Note: the PDK is modified. The flow below ran on IHP SG13G2 with a modified .lib file, in which the cells' delays, pin capacitances and power were randomly rescaled. The results are therefore not those of the original IHP SG13G2. The other PDK files (.lef, .gds, wire RC) are unchanged.

===== src/rtl/half_adder.sv =====
// Bitwise half adder: combinational sum/carry per lane, a registered copy of both,
// and a saturating count of clock edges at which any lane produced a carry.
module half_adder #(
    parameter int WIDTH = 1,
    parameter int CNT_W = 8
) (
    input  logic             clk,
    input  logic             rst,
    input  logic [WIDTH-1:0] inA,
    input  logic [WIDTH-1:0] inB,
    output logic [WIDTH-1:0] outS,
    output logic [WIDTH-1:0] outC,
    output logic [WIDTH-1:0] outS_r,
    output logic [WIDTH-1:0] outC_r,
    output logic [CNT_W-1:0] carry_cnt
);

    logic [WIDTH-1:0] w_sum;
    logic [WIDTH-1:0] w_carry;
    logic             w_any_carry;
    logic             w_cnt_sat;

    logic [WIDTH-1:0] r_sum;
    logic [WIDTH-1:0] r_carry;
    logic [CNT_W-1:0] r_carry_cnt;

    // Each lane is its own cell; nothing crosses lane boundaries.
    for (genvar i = 0; i < WIDTH; i++) begin : g_lane
        assign w_sum[i]   = inA[i] ^ inB[i];
        assign w_carry[i] = inA[i] & inB[i];
    end

    assign w_any_carry = |w_carry;
    assign w_cnt_sat   = &r_carry_cnt;

    always_ff @(posedge clk) begin
        if (rst) begin
            r_sum       <= '0;
            r_carry     <= '0;
            r_carry_cnt <= '0;
        end else begin
            r_sum   <= w_sum;
            r_carry <= w_carry;
            // Hold at all-ones rather than wrapping back to zero.
            if (w_any_carry && !w_cnt_sat) begin
                r_carry_cnt <= r_carry_cnt + CNT_W'(1);
            end
        end
    end

    assign outS      = w_sum;
    assign outC      = w_carry;
    assign outS_r    = r_sum;
    assign outC_r    = r_carry;
    assign carry_cnt = r_carry_cnt;

endmodule


===== config.mk =====
export PLATFORM = ihp-sg13g2
export DESIGN_NAME = half_adder
export DESIGN_NICKNAME = d
export VERILOG_FILES = /design/src/rtl/half_adder.sv
export SDC_FILE = /design/constraint.sdc
export NUM_CORES = 1
export LEC_CHECK = 0
export ABC_CLOCK_PERIOD_IN_PS = 1350
export BUFFER_PORTS_ARGS = -buffer_cell sg13g2_buf_2
export CORE_AREA = 18 18 81 84
export DETAILED_ROUTE_END_ITERATION = 6
export DIE_AREA = 0 0 99 102
export HOLD_SLACK_MARGIN = 0.06
export LIB_FILES = /design/modified/sg13g2_stdcell_typ_1p20V_25C.lib
export PLACE_DENSITY = 0.51
export SLEW_MARGIN = 10
export SYNTH_ARGS = -nofsm -noshare
export SYNTH_HDL_FRONTEND = slang
export SYNTH_SLANG_ARGS = --single-unit
export TNS_END_PERCENT = 50

===== constraint.sdc =====
create_clock -name clk -period 1.35 [get_ports clk]
set_input_delay 0.2025 -clock clk [delete_from_list [all_inputs] [get_ports clk]]
set_output_delay 0.2025 -clock clk [all_outputs]
set_load 0.02 [all_outputs]

===== ihp-sg13g2_excerpts/config.mk =====
# Some lines of ihp-sg13g2/config.mk
# The design's config.mk overrides what is set with ?=.
export DONT_USE_CELLS += \
sg13g2_lgcp_1 \
sg13g2_sighold \
sg13g2_slgcp_1 \
sg13g2_dfrbp_2
export IO_PLACER_V ?= Metal2
export IO_PLACER_H ?= Metal3
export MIN_ROUTING_LAYER    ?= Metal2
export MAX_ROUTING_LAYER    ?= Metal5

===== ihp-sg13g2_excerpts/tech.lef =====
# Some lines of ihp-sg13g2/lef/sg13g2_tech.lef
LAYER Metal1
  TYPE ROUTING ;
  DIRECTION HORIZONTAL ;
  PITCH 0.42 ;
  WIDTH 0.16 ;
END Metal1
LAYER Metal2
  TYPE ROUTING ;
  DIRECTION VERTICAL ;
  PITCH 0.48 ;
  WIDTH 0.20 ;
END Metal2
LAYER Metal3
  TYPE ROUTING ;
  DIRECTION HORIZONTAL ;
  PITCH 0.42 ;
  WIDTH 0.20 ;
END Metal3
LAYER Metal4
  TYPE ROUTING ;
  DIRECTION VERTICAL ;
  PITCH 0.48 ;
  WIDTH 0.20 ;
END Metal4
LAYER Metal5
  TYPE ROUTING ;
  DIRECTION HORIZONTAL ;
  PITCH 0.42 ;
  WIDTH 0.20 ;
END Metal5
# Some lines of ihp-sg13g2/lef/sg13g2_stdcell.lef
SITE CoreSite
  CLASS CORE ;
  SIZE 0.48 BY 3.78 ;
END CoreSite

===== ihp-sg13g2_excerpts/setRC.tcl =====
# Some lines of ihp-sg13g2/setRC.tcl
# kohm/um and pF/um, for estimates until the routed wires are extracted.
set_layer_rc -layer Metal2 -resistance 2.53519E-03 -capacitance 1.69121E-04
set_layer_rc -layer Metal3 -resistance 1.54329E-03 -capacitance 1.82832E-04
set_layer_rc -layer Metal4 -resistance 6.31424E-04 -capacitance 1.66454E-04
set_layer_rc -layer Metal5 -resistance 6.84051E-04 -capacitance 8.57431E-05
set_wire_rc -signal -resistance 2.07259E-03 -capacitance 1.73072E-04
set_wire_rc -clock -resistance 2.48603E-03 -capacitance 1.44812E-04

===== ihp-sg13g2_excerpts/modified/cells.lib =====
/* modified .lib (not the original values) */
/* Excerpt of the modified library that the flow read. It holds, for a selection of cell families,
   the type with the most total area after synthesis of the first run. Some cells of the worst setup
   path after synthesis of the first run are included. Delay tables are given for some arcs of that
   path, cut to the rows and columns near its slews and loads. Where several tables fit an arc's
   edges, the slowest sets its delay; tables that set no delay on this path are left out. The other
   tables are samples, cut to their first index points. Everything else is left out. */
/* /design/modified/sg13g2_stdcell_typ_1p20V_25C.lib (modified) */
library (sg13g2_stdcell_typ_1p20V_25C) {
  delay_model : table_lookup;
  capacitive_load_unit (1,pf);
  leakage_power_unit : "1pW";
  time_unit : "1ns";
  voltage_unit : "1V";
  nom_voltage : 1.2;
  power_lut_template (POWER_7x7ds1) {
    variable_1 : input_transition_time;
    variable_2 : total_output_net_capacitance;
  }
  lu_table_template (TIMING_DELAY_7x7ds1) {
    variable_1 : input_net_transition;
    variable_2 : total_output_net_capacitance;
  }
  power_lut_template (passive_POWER_7x1ds1) {
    variable_1 : input_transition_time;
  }
  cell (sg13g2_a21oi_1) {
    area : 9.072;
    cell_leakage_power : 183.163;
    pin (Y) {
      direction : "output";
      function : "!((A1*A2)+B1)";
      max_capacitance : 0.3;
      timing () {
        related_pin : "A1";
        timing_sense : negative_unate;
        timing_type : combinational;
        cell_rise (TIMING_DELAY_7x7ds1) {
          index_1 ("0.0186, 0.0966");
          index_2 ("0.001, 0.0234, 0.039");
          values ( \
            "0.0328371, 0.125092, 0.188115", \
            "0.0508535, 0.147813, 0.211133" \
          );
        }
      }
    }
    pin (A1) {
      direction : "input";
      capacitance : 0.00385782;
    }
    pin (A2) {
      direction : "input";
      capacitance : 0.00390335;
    }
    pin (B1) {
      direction : "input";
      capacitance : 0.00368421;
    }
  }
  cell (sg13g2_and3_1) {
    area : 12.7008;
    cell_leakage_power : 177.461;
    pin (X) {
      direction : "output";
      function : "(A*B*C)";
      max_capacitance : 0.3;
      timing () {
        related_pin : "A";
        timing_sense : positive_unate;
        timing_type : combinational;
        cell_rise (TIMING_DELAY_7x7ds1) {
          index_1 ("0.0186, 0.0966");
          index_2 ("0.001, 0.0234, 0.039");
          values ( \
            "0.116871, 0.21516, 0.272312", \
            "0.15821, 0.257163, 0.31469" \
          );
        }
      }
    }
    pin (A) {
      direction : "input";
      capacitance : 0.00299215;
    }
    pin (B) {
      direction : "input";
      capacitance : 0.002967;
    }
    pin (C) {
      direction : "input";
      capacitance : 0.00297653;
    }
  }
  cell (sg13g2_buf_1) {
    area : 7.2576;
    cell_leakage_power : 131.277;
    pin (X) {
      direction : "output";
      function : "A";
      max_capacitance : 0.3;
      timing () {
        related_pin : "A";
        timing_sense : positive_unate;
        timing_type : combinational;
        cell_rise (TIMING_DELAY_7x7ds1) {
          index_1 ("0.0186, 0.0966, 0.174");
          index_2 ("0.001, 0.0234, 0.039");
          values ( \
            "0.0626231, 0.145297, 0.200203", \
            "0.104548, 0.188027, 0.243023", \
            "0.130773, 0.215182, 0.270072" \
          );
        }
      }
    }
    pin (A) {
      direction : "input";
      capacitance : 0.0024671;
    }
  }
  cell (sg13g2_dfrbpq_1) {
    area : 48.9888;
    cell_leakage_power : 755.564;
    pin (Q) {
      direction : "output";
      function : "IQ";
      max_capacitance : 0.3;
      timing () {
        related_pin : "CLK";
        timing_sense : non_unate;
        timing_type : rising_edge;
        cell_rise (TIMING_DELAY_7x7ds1) {
          index_1 ("0.0186, 0.0966, 0.174");
          index_2 ("0.0234, 0.039");
          values ( \
            "0.268083, 0.320495", \
            "0.314239, 0.366792", \
            "0.345152, 0.397692" \
          );
        }
      }
    }
    pin (CLK) {
      direction : "input";
      capacitance : 0.00326822;
      internal_power () {
        rise_power (passive_POWER_7x1ds1) {
          index_1 ("0.0186, 0.0966, 0.174");
          values ( \
            "0.0227564, 0.0219606, 0.022015" \
          );
        }
      }
    }
    pin (D) {
      direction : "input";
      capacitance : 0.00167515;
    }
    pin (RESET_B) {
      direction : "input";
      capacitance : 0.00600226;
    }
    ff (IQ,IQN) {
      clear : "RESET_B'";
      clocked_on : "CLK";
      next_state : "D";
    }
  }
  cell (sg13g2_inv_1) {
    area : 5.4432;
    cell_leakage_power : 95.1348;
    pin (Y) {
      direction : "output";
      function : "!(A)";
      max_capacitance : 0.3;
      timing () {
        related_pin : "A";
        timing_sense : negative_unate;
        timing_type : combinational;
        cell_rise (TIMING_DELAY_7x7ds1) {
          index_1 ("0.0186, 0.0966");
          index_2 ("0.001, 0.0234");
          values ( \
            "0.0224155, 0.0925376", \
            "0.0434184, 0.138843" \
          );
        }
      }
    }
    pin (A) {
      direction : "input";
      capacitance : 0.0029248;
    }
  }
  cell (sg13g2_mux2_1) {
    area : 18.144;
    cell_leakage_power : 455.727;
    pin (X) {
      direction : "output";
      function : "(!S*A0)+(S*A1)";
      max_capacitance : 0.3;
      timing () {
        related_pin : "A0";
        timing_sense : positive_unate;
        timing_type : combinational;
        cell_rise (TIMING_DELAY_7x7ds1) {
          index_1 ("0.0186, 0.0966, 0.174");
          index_2 ("0.001, 0.0234, 0.039");
          values ( \
            "0.101869, 0.192928, 0.250164", \
            "0.147661, 0.239148, 0.296509", \
            "0.178822, 0.271461, 0.329006" \
          );
        }
      }
    }
    pin (A0) {
      direction : "input";
      capacitance : 0.00269713;
    }
    pin (A1) {
      direction : "input";
      capacitance : 0.00279807;
    }
    pin (S) {
      direction : "input";
      capacitance : 0.0048988;
    }
  }
  cell (sg13g2_nand4_1) {
    area : 10.8864;
    cell_leakage_power : 124.538;
    pin (Y) {
      direction : "output";
      function : "!(A*B*C*D)";
      max_capacitance : 0.3;
      timing () {
        related_pin : "C";
        timing_sense : negative_unate;
        timing_type : combinational;
        cell_fall (TIMING_DELAY_7x7ds1) {
          index_1 ("0.174, 0.3294");
          index_2 ("0.001, 0.0234");
          values ( \
            "0.120308, 0.306907", \
            "0.146252, 0.352791" \
          );
        }
      }
      internal_power () {
        related_pin : "D";
        rise_power (POWER_7x7ds1) {
          index_1 ("0.0186, 0.0966");
          index_2 ("0.001, 0.0234, 0.039");
          values ( \
            "0.00408755, 0.00402189, 0.00401721", \
            "0.00373344, 0.00387619, 0.00378688" \
          );
        }
      }
    }
    pin (A) {
      direction : "input";
      capacitance : 0.00269877;
    }
    pin (B) {
      direction : "input";
      capacitance : 0.00282972;
    }
    pin (C) {
      direction : "input";
      capacitance : 0.00284733;
    }
    pin (D) {
      direction : "input";
      capacitance : 0.00281938;
    }
  }
  cell (sg13g2_nor2_1) {
    area : 7.2576;
    cell_leakage_power : 94.5328;
    pin (Y) {
      direction : "output";
      function : "!(A+B)";
      max_capacitance : 0.3;
      timing () {
        related_pin : "B";
        timing_sense : negative_unate;
        timing_type : combinational;
        cell_fall (TIMING_DELAY_7x7ds1) {
          index_1 ("0.0186, 0.0966");
          index_2 ("0.001, 0.0234");
          values ( \
            "0.0256683, 0.0862765", \
            "0.0505399, 0.140144" \
          );
        }
      }
      internal_power () {
        related_pin : "B";
        rise_power (POWER_7x7ds1) {
          index_1 ("0.0186, 0.0966, 0.174");
          index_2 ("0.001, 0.0234");
          values ( \
            "0.00307025, 0.00364451", \
            "0.0029556, 0.00329636", \
            "0.00316739, 0.00326596" \
          );
        }
      }
    }
    pin (A) {
      direction : "input";
      capacitance : 0.00291905;
    }
    pin (B) {
      direction : "input";
      capacitance : 0.0028023;
    }
  }
  cell (sg13g2_o21ai_1) {
    area : 9.072;
    cell_leakage_power : 148.169;
    pin (Y) {
      direction : "output";
      function : "!((A1+A2)*B1)";
      max_capacitance : 0.3;
      timing () {
        related_pin : "A1";
        timing_sense : negative_unate;
        timing_type : combinational;
        cell_rise (TIMING_DELAY_7x7ds1) {
          index_1 ("0.174, 0.3294");
          index_2 ("0.001, 0.0234");
          values ( \
            "0.144633, 0.360382", \
            "0.178029, 0.424842" \
          );
        }
      }
    }
    pin (A1) {
      direction : "input";
      capacitance : 0.00380985;
    }
    pin (A2) {
      direction : "input";
      capacitance : 0.00377488;
    }
    pin (B1) {
      direction : "input";
      capacitance : 0.00362688;
    }
  }
  cell (sg13g2_or4_1) {
    area : 14.5152;
    cell_leakage_power : 237.048;
    pin (X) {
      direction : "output";
      function : "(A+B+C+D)";
      max_capacitance : 0.3;
      timing () {
        related_pin : "A";
        timing_sense : positive_unate;
        timing_type : combinational;
        cell_rise (TIMING_DELAY_7x7ds1) {
          index_1 ("0.0186, 0.0966, 0.174");
          index_2 ("0.001, 0.0234");
          values ( \
            "0.062146, 0.126216", \
            "0.10178, 0.165709", \
            "0.129167, 0.194232" \
          );
        }
      }
    }
    pin (A) {
      direction : "input";
      capacitance : 0.00251021;
    }
    pin (B) {
      direction : "input";
      capacitance : 0.00242224;
    }
    pin (C) {
      direction : "input";
      capacitance : 0.00239046;
    }
    pin (D) {
      direction : "input";
      capacitance : 0.00231082;
    }
  }
  cell (sg13g2_tiehi) {
    area : 7.2576;
    cell_leakage_power : 83.6152;
    pin (L_HI) {
      direction : "output";
      function : "1";
    }
  }
  cell (sg13g2_xnor2_1) {
    area : 14.5152;
    pin (Y) {
      direction : "output";
      function : "!(A^B)";
      max_capacitance : 0.3;
      timing () {
        related_pin : "B";
        timing_sense : positive_unate;
        timing_type : combinational;
        when : "A";
        cell_rise (TIMING_DELAY_7x7ds1) {
          index_1 ("0.174, 0.3294");
          index_2 ("0.001, 0.0234");
          values ( \
            "0.107078, 0.167996", \
            "0.133613, 0.196728" \
          );
        }
      }
    }
    pin (A) {
      direction : "input";
      capacitance : 0.00562179;
    }
    pin (B) {
      direction : "input";
      capacitance : 0.00508831;
    }
  }
  cell (sg13g2_xor2_1) {
    area : 14.5152;
    cell_leakage_power : 354.849;
    pin (X) {
      direction : "output";
      function : "(A^B)";
      max_capacitance : 0.3;
    }
    pin (A) {
      direction : "input";
      capacitance : 0.00574527;
    }
    pin (B) {
      direction : "input";
      capacitance : 0.00513561;
    }
  }
}

Results with the modified .lib:
== Word level (Yosys, flattened, before mapping) ==
Cells that the tools add are included.

* Bits in registers: 10
* Logic and storage cells: 9

* $add $sub $neg: 1
* Reductions and logical operators: 3
* Bitwise logic cells: 2

{| class="wikitable"
|+ Operator list
! cell !! count
|-
| adder 8 x 1 -> 8 bit (second input constant) || 1
|-
| AND reduction 8 bit || 1
|-
| bitwise AND 1 bit || 1
|-
| logical AND 1 bit || 1
|-
| logical NOT 1 bit || 1
|-
| XOR 1 bit || 1
|}

== Longest topological paths before layout ==
Gate-level depths: netlist of the first run.

* Depth after elaboration: 3
* Depth in mapped cells: 4
* Gate-level depth less buffers: 4

== Least setup slack after synthesis of the first run ==
No wires, ideal clock.

* Path type: register to register
* Start: register r_carry_cnt[0] (netlist: carry_cnt[0])
* End: register r_carry_cnt[2] (netlist: carry_cnt[2])
* Stages on the path, launching flop included: 5
* Clock period less this slack: 1.141 ns
* Buffers on the path: 0
* Arrival time: 0.986 ns
* Library setup time: 0.155 ns
* Path slack: 0.209 ns
* Path through: dfrbpq_1 > nand4_1 > o21ai_1 > xnor2_1 > nor2_1

* Word-level cells in the longest chain between the ends: 3
* Elaborated cells on any way between the ends: 4
* Classes of those cells: add/sub: 1; reduce/logical: 3

{| class="wikitable"
|+ RTL lines
! element !! RTL line !! text
|-
| start, declared || 25 || <nowiki>logic [CNT_W-1:0] r_carry_cnt;</nowiki>
|-
| start signal, assigned || 46 || <nowiki>r_carry_cnt <= r_carry_cnt + CNT_W'(1);</nowiki>
|-
| parallel branches: the longest is 3 deep, another holds adder 8 x 1 -> 8 bit || n/a ||
|}

Parallel ways; which one is timed is not known.
A chain may end at the register's enable or synchronous reset.

== Worst setup path in the final report of the first run ==
Ends and elaborated chain as after synthesis.

== Use of the excerpt's cells after synthesis of the first run ==
{| class="wikitable"
|+ Cells by type
! cell !! count !! total area (sq um)
|-
| dfrbpq_1 || 10 || 489.9
|-
| nor2_1 || 9 || 65.3
|-
| nand4_1 || 4 || 43.5
|-
| xor2_1 || 3 || 43.5
|-
| o21ai_1 || 4 || 36.3
|-
| and3_1 || 2 || 25.4
|-
| inv_1 || 4 || 21.8
|-
| a21oi_1 || 2 || 18.1
|-
| mux2_1 || 1 || 18.1
|-
| or4_1 || 1 || 14.5
|-
| xnor2_1 || 1 || 14.5
|-
| buf_1 || 1 || 7.3
|-
| tiehi || 1 || 7.3
|-
| types not in the excerpt (7) || 12 || 112.5
|-
| total || 55 || 918.1
|}

== Worst setup path after synthesis of the first run, arc by arc ==
No wires, ideal clock.

* Path type: register to register
* Clock arrival at the launching flip-flop: 0.0000 ns

{| class="wikitable"
|+ Arcs
! cell !! arc !! transitions !! slew at the input (ns) !! fanout !! output load (pF) !! cell delay (ns) !! output arrival (ns)
|-
| dfrbpq_1 || CLK->Q || rise->rise || 0.0000 || 6 || 0.0373 || 0.3036 || 0.3036
|-
| nand4_1 || C->Y || rise->fall || 0.1919 || 5 || 0.0169 || 0.2574 || 0.5610
|-
| o21ai_1 || A1->Y || fall->rise || 0.2223 || 3 || 0.0115 || 0.2608 || 0.8218
|-
| xnor2_1 || B->Y || rise->rise || 0.2092 || 1 || 0.0029 || 0.1182 || 0.9400
|-
| nor2_1 || B->Y || rise->fall || 0.0754 || 1 || 0.0017 || 0.0463 || 0.9863
|}

* Arrival time: 0.9863 ns
* Data required time: 1.1949 ns
* Path slack: 0.2087 ns

Results with the modified .lib:
==> qor.csv, run 1 <==
stage,metric,value,unit
cts,CTS tree,done,
global_routing,GRT Residual Overflow,0,
finish,nets@finish,89,
timing,min Tclk post-route,1.23,ns
finish,Multi-input gate area,392,um^2
yosys,YS warnings,1,
finish,Final Core Density,28.8,%
worst_setup_path,Worst EP required,1.43,ns
floorplanning,I/O pins,16,
yosys,post-synth cell types,20,
route,vias,438,
timing,RSZ-0062 raised after global routing,false,
placement,gpl congestion,0.495,
power_and_ir_drop,Leakage,257,nW
hold_path,Hold WC Path Type,input pin to register,
finish,share of cells above drive strength 1,21.7,%
finish,Sequential Area,490,um^2
yosys,Area contributors post-synth,"dfrbpq_1 (53%), nor2_1 (7.1%), nand4_1 (4.7%), xor2_1 (4.7%), o21ai_1 (4.0%)",
cts,clock buffer depth,2,
global_routing,antenna violations before repair,0,
worst_setup_path,"critical path fanouts, max",6,
floorplanning,row cnt,17,
floorplanning,Die X,99,um
finish,"most common cell after layout, fill and taps aside",buf_2,
floorplanning,tapcells inserted,0,
cts,CTS Hold Bufs,0,
run,maxcap violations,0,
route,First DRT Iteration DRCs,34,
placement,detailed-placement wirelength estimate,1370,um
global_routing,first-pass GRT wire length,2630,um
floorplanning,die height,102,um
route,WL per Instance,20.4,um
finish,"commonest cells after routing, fill and taps aside","buf_2 (18), dfrbpq_1 (10), tiehi (10)",
cts,clock root buffer master,buf_2,
timing,"Slew Viols, Final",0,
cts,"Reg clk slew, reported paths",0.08,ns
timing,pins over their fanout limit,0,
cts,H-tree Lvls,1,
outcome,status,"complete, no violations",
finish,Fillers,285,
worst_setup_path,crit start category,register,
power_and_ir_drop,VDD IR max,0.00256,V
timing,Setup TNS Final,0,ns
floorplanning,die area,10100,um^2
power_and_ir_drop,pwr/cell area,873,nW/um^2
cts,clock latency on the worst-skew pair,0.21,ns
timing,Worst slew margin,89.3,%
global_routing,total track usage,2.50,%
yosys,"area leader, netlist",dfrbpq_1,
route,TritonRoute pass-1 iters,4,
cts,clock sinks,10,
worst_setup_path,Worst Setup End Kind,register,
timing,fmax,811,MHz
route,DRC Markers,0,
global_routing,vias in the first global route,423,
cts,clock buffer count from CTS,3,
finish,area grow syn2layout,25.7,%
cts,CTS resizes,0,
yosys,register area share after synthesis,53.4,%
route,final wirelength,1700,um
yosys,area share of the largest cell type after synthesis,53.4,%
timing,final setup fails,0,
finish,# diodes,0,
route,Vias per Instance,5.28,
yosys,Syn Std Cell Area,918,um^2
yosys,Mapped Cells,55,
timing,"Period Utilization, post-route",91.4,%
floorplanning,total core area,4010,um^2
yosys,Avg Inst Size Synth,16.7,um^2
timing,final hold viol count,0,
cts,"Setup Fix Bufs, Post-CTS",0,
worst_setup_path,crit path kind,register to register,
floorplanning,Initial Utilization,22.9,%
timing,Worst Max-Slew Pin Slew,0.268,ns
timing,Setup Skew,0.00286,ns
global_routing,pin count of the biggest net entering global routing,7,
placement,port bufs,15,
worst_setup_path,"Data arrival, critical path",1.31,ns
route,Final ANT Viol Nets,0,
yosys,Yosys reg bits,10,
[flip-flops by register name, indices dropped and copies added (netlist names)]
register,count
carry_cnt,8
outS_r,1
outC_r,1
[cells by family after synthesis]
family                    after synthesis  share of synthesized area [%]
AOI/OAI and AO/OA                       6                           5.93
xor gates and xnor gates                4                           6.32
buffers and inverters                   5                           3.16
DFF                                    10                           53.4
muxes                                   1                           1.98
other                                   1                          0.791
and+or+nand+nor                        28                           28.5
[final timing paths]
| path | cells past startpoint | start | slack, ns | end |
|---|---|---|---|---|
| worst max-delay path | 4 | carry_cnt[0]$_SDFFE_PP0P_ | 0.12 | carry_cnt[2]$_SDFFE_PP0P_ |
| worst min-delay path | 2 | rst | 0.19 | carry_cnt[0]$_SDFFE_PP0P_ |
| worst min register to register | 2 | carry_cnt[7]$_SDFFE_PP0P_ | 0.41 | carry_cnt[7]$_SDFFE_PP0P_ |
| worst max register to register | 4 | carry_cnt[0]$_SDFFE_PP0P_ | 0.12 | carry_cnt[2]$_SDFFE_PP0P_ |
[critical path, cell delays in order (launching register included)]
cell and delay [ns]:
dfrbpq_1 0.32, nand4_1 0.29, o21ai_1 0.32, xnor2_1 0.13
nor2_1 0.05
[cells in the mapped netlist]
cell type,n
xnor2_1,1
xor2_1,3
and3_1,2
nor4_1,1
tiehi,1
nor2_1,9
nor2b_1,3
mux2_1,1
or4_1,1
buf_1,1
o21ai_1,4
and2_1,1
nor3_1,3
nand4_1,4
dfrbpq_1,10
nand3_1,1
nand2_1,2
a21oi_1,2
inv_1,4
and4_1,1
[report_power, final]
group / internal (W) / switching (W)
clock network: 0.0000642 / 0.0000646
registers: 0.000832 / 0.00000381
logic: 0.0000203 / 0.0000225
[per-stage QoR]
stage / hold WS [ns] / cell area, um^2 / total power, W / setup WS [ns] / cells
CTS: 0.186 / 1150 / 0.00101 / 0.106 / 83
detailed placement: 0.389 / 1130 / 0.000898 / 0.135 / 80
global placement: 0.386 / 1130 / 0.000898 / 0.178 / 80
finish: 0.192 / 1150 / 0.00101 / 0.116 / 83
global route: 0.178 / 1150 / 0.00103 / 0.0150 / 83
floorplan: 0.343 / 983 / 0.000877 / 0.209 / 64
[area by class of cell]
cell class / instances / share of cell area (%)
inverters: 4 / 1.89
tie cells: 10 / 6.29
repair buffers: 17 / 13.1
flip-flops and latches: 10 / 42.5
clock buffers: 3 / 2.36
multi-input cells: 39 / 34.0
[metal layers]
metal | wire (um) | global-route usage (%)
Metal2 | 823 | 5.69
Metal3 | 858 | 4.42
Metal4 | 14 | 0
Metal5 | 0 | 0
Note: power is estimated with default switching activity, not from simulation.
==> run 2: changes to the inputs <==
RECOVER_POWER = 100   (was not set)
Results with the modified .lib:
==> run 2 against run 1 <==
Net effect:
- clock power about the same
- via count is 0.91% lower
- sequential share of layout area grew 0.89 points
- fmax down 0.75%
- critical path type unchanged
- non-clock buffer count unchanged
- highest routed layer unchanged
==> qor.csv, run 2 (same netlist as run 1, synthesis figures left out) <==
stage,metric,value,unit,change
placement,gpl congestion,0.495,,unchanged
worst_setup_path,worst reg-to-reg path cell count,4,,unchanged
timing,final setup fails,0,,unchanged
worst_setup_path,Worst Setup End Kind,register,,unchanged
timing,hold slack,0.249,ns,was 0.192 ns
cts,CTS tree,done,,unchanged
worst_setup_path,flop-to-flop setup slack,0.11,ns,was 0.12 ns
finish,share of cells above drive strength 1,6.02,%,was 21.7%
worst_setup_path,Worst R2R End,carry_cnt[2]$_SDFFE_PP0P_,,unchanged
route,DRC Markers,0,,unchanged
timing,fmax,805,MHz,was 811 MHz
cts,clock latency on the worst-skew pair,0.21,ns,about the same
timing,Worst Max-Slew Pin Slew,0.272,ns,was 0.268 ns
hold_path,Hold WC Path Type,input pin to register,,unchanged
timing,Worst slew margin,89.2,%,was 89.3%
timing,pins over their fanout limit,0,,unchanged
route,final wirelength,1680,um,was 1700 um
route,Final ANT Viol Nets,0,,unchanged
worst_setup_path,crit start category,register,,unchanged
floorplanning,row cnt,17,,unchanged
finish,"commonest cells after routing, fill and taps aside","buf_1 (15), dfrbpq_1 (10), tiehi (10)",,"was buf_2 (18), dfrbpq_1 (10), tiehi (10)"
timing,Setup TNS Final,0,ns,unchanged
cts,"Setup Fix Bufs, Post-CTS",0,,unchanged
worst_setup_path,Worst EP required,1.42,ns,was 1.43 ns
cts,clock buffer depth,2,,unchanged
timing,Setup Skew,0.00297,ns,was 0.00286 ns
placement,port bufs,15,,unchanged
finish,"most common cell after layout, fill and taps aside",buf_1,,was buf_2
global_routing,antenna violations before repair,0,,unchanged
cts,clock buffer count from CTS,3,,unchanged
finish,area grow syn2layout,23.1,%,was 25.7%
global_routing,first-pass GRT wire length,2630,um,unchanged
worst_setup_path,worst r2r src,carry_cnt[0]$_SDFFE_PP0P_,,unchanged
route,WL per Instance,20.2,um,was 20.4 um
cts,H-tree Lvls,1,,unchanged
cts,CTS resizes,0,,unchanged
floorplanning,total core area,4010,um^2,unchanged
floorplanning,Initial Utilization,22.9,%,unchanged
hold_path,Hold EP,carry_cnt[0]$_SDFFE_PP0P_,,unchanged
hold_path,HP Start,rst,,unchanged
cts,"Reg clk slew, reported paths",0.08,ns,about the same
global_routing,pin count of the biggest net entering global routing,7,,unchanged
floorplanning,Die X,99,um,unchanged
global_routing,vias in the first global route,423,,unchanged
finish,nets@finish,89,,unchanged
finish,Largest register FFs,8,,unchanged
route,vias,434,,was 438
worst_setup_path,"Data arrival, critical path",1.32,ns,was 1.31 ns
power_and_ir_drop,pwr/cell area,888,nW/um^2,was 873 nW/um^2
worst_setup_path,Critical Path Start,carry_cnt[0]$_SDFFE_PP0P_,,unchanged
cts,CTS Hold Bufs,0,,unchanged
worst_setup_path,"critical path fanouts, max",6,,unchanged
floorplanning,die height,102,um,unchanged
floorplanning,die area,10100,um^2,unchanged
timing,final hold viol count,0,,unchanged
placement,detailed-placement wirelength estimate,1370,um,unchanged
outcome,status,"complete, no violations",,unchanged
timing,"Period Utilization, post-route",92.1,%,was 91.4%
route,TritonRoute pass-1 iters,4,,unchanged
finish,# diodes,0,,unchanged
power_and_ir_drop,Leakage,257,nW,about the same
timing,RSZ-0062 raised after global routing,false,,unchanged
timing,min Tclk post-route,1.24,ns,was 1.23 ns
power_and_ir_drop,VDD IR max,0.00228,V,was 0.00256 V
cts,clock root buffer master,buf_2,,unchanged
hold_path,WHS Path Cells,2,,unchanged
global_routing,total track usage,2.50,%,unchanged
floorplanning,tapcells inserted,0,,unchanged
finish,Final Core Density,28.2,%,was 28.8%
run,maxcap violations,0,,unchanged
timing,"Slew Viols, Final",0,,unchanged
global_routing,GRT Residual Overflow,0,,unchanged
route,First DRT Iteration DRCs,44,,was 34
cts,clock sinks,10,,unchanged
floorplanning,I/O pins,16,,unchanged
route,Vias per Instance,5.23,,was 5.28
worst_setup_path,crit path kind,register to register,,unchanged
## run 2: cell types whose count changed in the layout (fill, tap and decap cells not counted)
cell / delta
buf_2: -13
buf_1: +13
## run 2: metrics by stage
stage,cell area (um^2),power [W],cells,setup slack [ns]
after floorplan,983,0.000877,64,0.209
after global placement,1130,0.000898,80,0.178
after detailed placement,1130,0.000898,80,0.135
after CTS,1150,0.00101,83,0.106
after global routing,1130,0.00102,83,0.0113
final,1130,0.00100,83,0.107
## run 2: area by class of cell
| type | instances | area, um^2 |
|---|---|---|
| Clock buffer | 3 | 27.2 |
| Inverter | 4 | 21.8 |
| Tie cell | 10 | 72.6 |
| Timing Repair Buffer | 17 | 127 |
| Sequential cell | 10 | 490 |
| Multi-Input combinational cell | 39 | 392 |
| Fill cell | 291 | 2880 |
## run 2: power by group
| group | switching, W | internal, W |
|---|---|---|
| clock network | 0.0000647 | 0.0000642 |
| logic | 0.0000224 | 0.0000166 |
| registers | 0.00000375 | 0.000832 |
| total | 0.0000909 | 0.000913 |
## run 2: worst max-delay path, cell delays in order, from the launching register on
cell and delay (ns):
dfrbpq_1 0.32, nand4_1 0.29, o21ai_1 0.32, xnor2_1 0.13, nor2_1 0.05
## run 2: worst max path at each step
stage,endpoint,depth (start not counted)
floorplan,carry_cnt[2]$_SDFFE_PP0P_,4
global placement,carry_cnt[2]$_SDFFE_PP0P_,4
detailed placement,carry_cnt[2]$_SDFFE_PP0P_,4
CTS,carry_cnt[2]$_SDFFE_PP0P_,4
global route,carry_cnt[3]$_SDFFE_PP0P_,4
finish,carry_cnt[2]$_SDFFE_PP0P_,4
## run 2: routing by layer
layer | up-vias | track usage, % | routed length (um)
Metal1 | 243 | - | -
Metal2 | 185 | 5.69 | 813
Metal3 | 6 | 4.42 | 850
Metal4 | 0 | 0 | 14
Metal5 | - | 0 | 0
==> run 3: changes to the inputs <==
ABC_CLOCK_PERIOD_IN_PS = 1270   (was 1350)
clock period = 1.27 ns   (was 1.35 ns; I/O delays follow)
Results with the modified .lib:
==> run 3 against run 2 <==
Net effect:
- final area is 4.5% higher
- highest routed layer unchanged
- worst setup slack improved by 0.022 ns
- die area unchanged
- worst hold slack worse by 0.022 ns
- sequential share of layout area down 1.2 points
- total power rose by 6.8%
- sequential cell count unchanged
==> qor.csv, run 3 (same netlist as run 1, synthesis figures left out) <==
stage,metric,value,unit,change
timing,Worst Max-Slew Pin Slew,0.252,ns,was 0.272 ns
timing,final worst slack,0.129,ns,was 0.107 ns
worst_setup_path,"Data arrival, critical path",1.20,ns,was 1.32 ns
floorplanning,total core area,4010,um^2,unchanged
worst_setup_path,Worst Setup EP,carry_cnt[0]$_SDFFE_PP0P_,,was carry_cnt[2]$_SDFFE_PP0P_
finish,share of cells above drive strength 1,14.8,%,was 6.02%
cts,clock sinks,10,,unchanged
worst_setup_path,worst r2r src,carry_cnt[1]$_SDFFE_PP0P_,,was carry_cnt[0]$_SDFFE_PP0P_
finish,"commonest cells after routing, fill and taps aside","buf_1 (16), tiehi (10), nor2_1 (9), buf_2 (9), dfrbpq_1 (6)",,"was buf_1 (15), dfrbpq_1 (10), tiehi (10)"
route,First DRT Iteration DRCs,56,,was 44
global_routing,GRT Residual Overflow,0,,unchanged
global_routing,total track usage,2.61,%,was 2.50%
hold_path,Hold WC Path Type,input pin to register,,unchanged
timing,fmax,876,MHz,was 805 MHz
outcome,status,"complete, no violations",,unchanged
route,final wirelength,1760,um,was 1680 um
floorplanning,row cnt,17,,unchanged
power_and_ir_drop,Leakage,255,nW,was 257 nW
timing,min Tclk post-route,1.14,ns,was 1.24 ns
timing,"Period Utilization, post-route",89.9,%,was 92.1%
power_and_ir_drop,pwr/cell area,908,nW/um^2,was 888 nW/um^2
placement,post-place setup slack,0.0819,ns,was 0.135 ns
route,Vias per Instance,5.03,,was 5.23
floorplanning,die area,10100,um^2,unchanged
timing,final hold viol count,0,,unchanged
worst_setup_path,Worst R2R End,carry_cnt[0]$_SDFFE_PP0P_,,was carry_cnt[2]$_SDFFE_PP0P_
global_routing,pin count of the biggest net entering global routing,7,,unchanged
timing,"Slew Viols, Final",0,,unchanged
cts,clock buffer depth,2,,unchanged
cts,"Reg clk slew, reported paths",0.08,ns,about the same
cts,clock latency on the worst-skew pair,0.21,ns,about the same
floorplanning,die height,102,um,unchanged
floorplanning,I/O pins,16,,unchanged
finish,Largest register FFs,8,,unchanged
cts,clock buffer count from CTS,3,,unchanged
finish,nets@finish,94,,was 89
worst_setup_path,"critical path fanouts, max",5,,was 6
timing,Setup Skew,0.00326,ns,was 0.00297 ns
route,DRC Markers,0,,unchanged
worst_setup_path,flop-to-flop setup slack,0.13,ns,was 0.11 ns
power_and_ir_drop,VDD IR max,0.00386,V,was 0.00228 V
timing,Setup TNS Final,0,ns,unchanged
cts,CTS tree,done,,unchanged
timing,pins over their fanout limit,0,,unchanged
cts,H-tree Lvls,1,,unchanged
worst_setup_path,crit path kind,register to register,,unchanged
placement,detailed-placement wirelength estimate,1390,um,was 1370 um
worst_setup_path,Worst Setup End Kind,register,,unchanged
timing,final setup fails,0,,unchanged
finish,# diodes,0,,unchanged
cts,clock root buffer master,buf_2,,unchanged
worst_setup_path,worst reg-to-reg path cell count,5,,was 4
finish,area grow syn2layout,28.7,%,was 23.1%
timing,Worst slew margin,90.0,%,was 89.2%
placement,gpl congestion,0.496,,was 0.495
placement,port bufs,15,,unchanged
route,vias,443,,was 434
finish,"most common cell after layout, fill and taps aside",buf_1,,unchanged
global_routing,vias in the first global route,453,,was 423
timing,RSZ-0062 raised after global routing,false,,unchanged
global_routing,antenna violations before repair,0,,unchanged
route,TritonRoute pass-1 iters,3,,was 4
floorplanning,tapcells inserted,0,,unchanged
floorplanning,Initial Utilization,22.9,%,unchanged
worst_setup_path,Critical Path Start,carry_cnt[1]$_SDFFE_PP0P_,,was carry_cnt[0]$_SDFFE_PP0P_
route,WL per Instance,20.0,um,was 20.2 um
route,Final ANT Viol Nets,0,,unchanged
global_routing,first-pass GRT wire length,2760,um,was 2630 um
floorplanning,Die X,99,um,unchanged
run,maxcap violations,0,,unchanged
worst_setup_path,crit start category,register,,unchanged
worst_setup_path,Worst EP required,1.33,ns,was 1.42 ns
[run 3: cell types whose count changed in the layout (fill, tap and decap cells not counted), sizes merged]
cell  change
buf       +5
[run 3: worst min path at each step]
stage          startpoint                        end  slack, ns  cells past startpoint
2_1_floorplan         rst  carry_cnt[3]$_SDFFE_PP0P_       0.33                      2
6_report              rst  carry_cnt[2]$_SDFFE_PP0P_       0.23                      2
5_1_grt               rst  carry_cnt[2]$_SDFFE_PP0P_       0.22                      2
3_3_place_gp          rst  carry_cnt[2]$_SDFFE_PP0P_       0.41                      2
4_1_cts               rst  carry_cnt[1]$_SDFFE_PP0P_       0.17                      2
3_5_place_dp          rst  carry_cnt[2]$_SDFFE_PP0P_       0.41                      2
[run 3: power breakdown]
group,internal [W],switching (W)
Combinational,0.0000188,0.0000240
Clock,0.0000682,0.0000691
Sequential,0.000887,0.00000422
[run 3: cell type report]
type	instances	area, um^2
clock buffer	3	27.2
fill	288	2830
inverter	4	21.8
multi-input combinational	39	392
sequential	10	497
tie	10	72.6
timing repair buffer	22	171
[run 3: metal layers]
| metal | share of wire [%] | track usage [%] | wire, um |
|---|---|---|---|
| Metal3 | 47 | 4.61 | 827 |
| Metal5 | 0 | 0 | 0 |
| Metal4 | 1.2 | 0 | 21 |
| Metal2 | 52 | 5.92 | 908 |
[run 3: critical path, stage by stage, from the launching register on]
cell,delay (ns)
dfrbpq_2,0.28
nand4_1,0.24
buf_1,0.16
o21ai_1,0.15
xor2_1,0.09
nor2_1,0.08
[run 3: timing repair]
item,4_1_cts,5_1_grt
gates resized for setup,0,4
setup buffers,0,2
endpoints found under the setup margin,0,3
hold buffers,0,0
[run 3: stage by stage]
step                hold WS [ns]  std cells  total power [W]  util, %  area [um^2]
detailed placement         0.408         83         0.000955     28.6         1150
finish                     0.227         88          0.00107     29.5         1180
global route               0.217         88          0.00110     29.5         1180
floorplan                  0.331         64         0.000933        -          983
global placement           0.405         83         0.000955     28.6         1150
CTS                        0.171         86          0.00108     29.3         1180
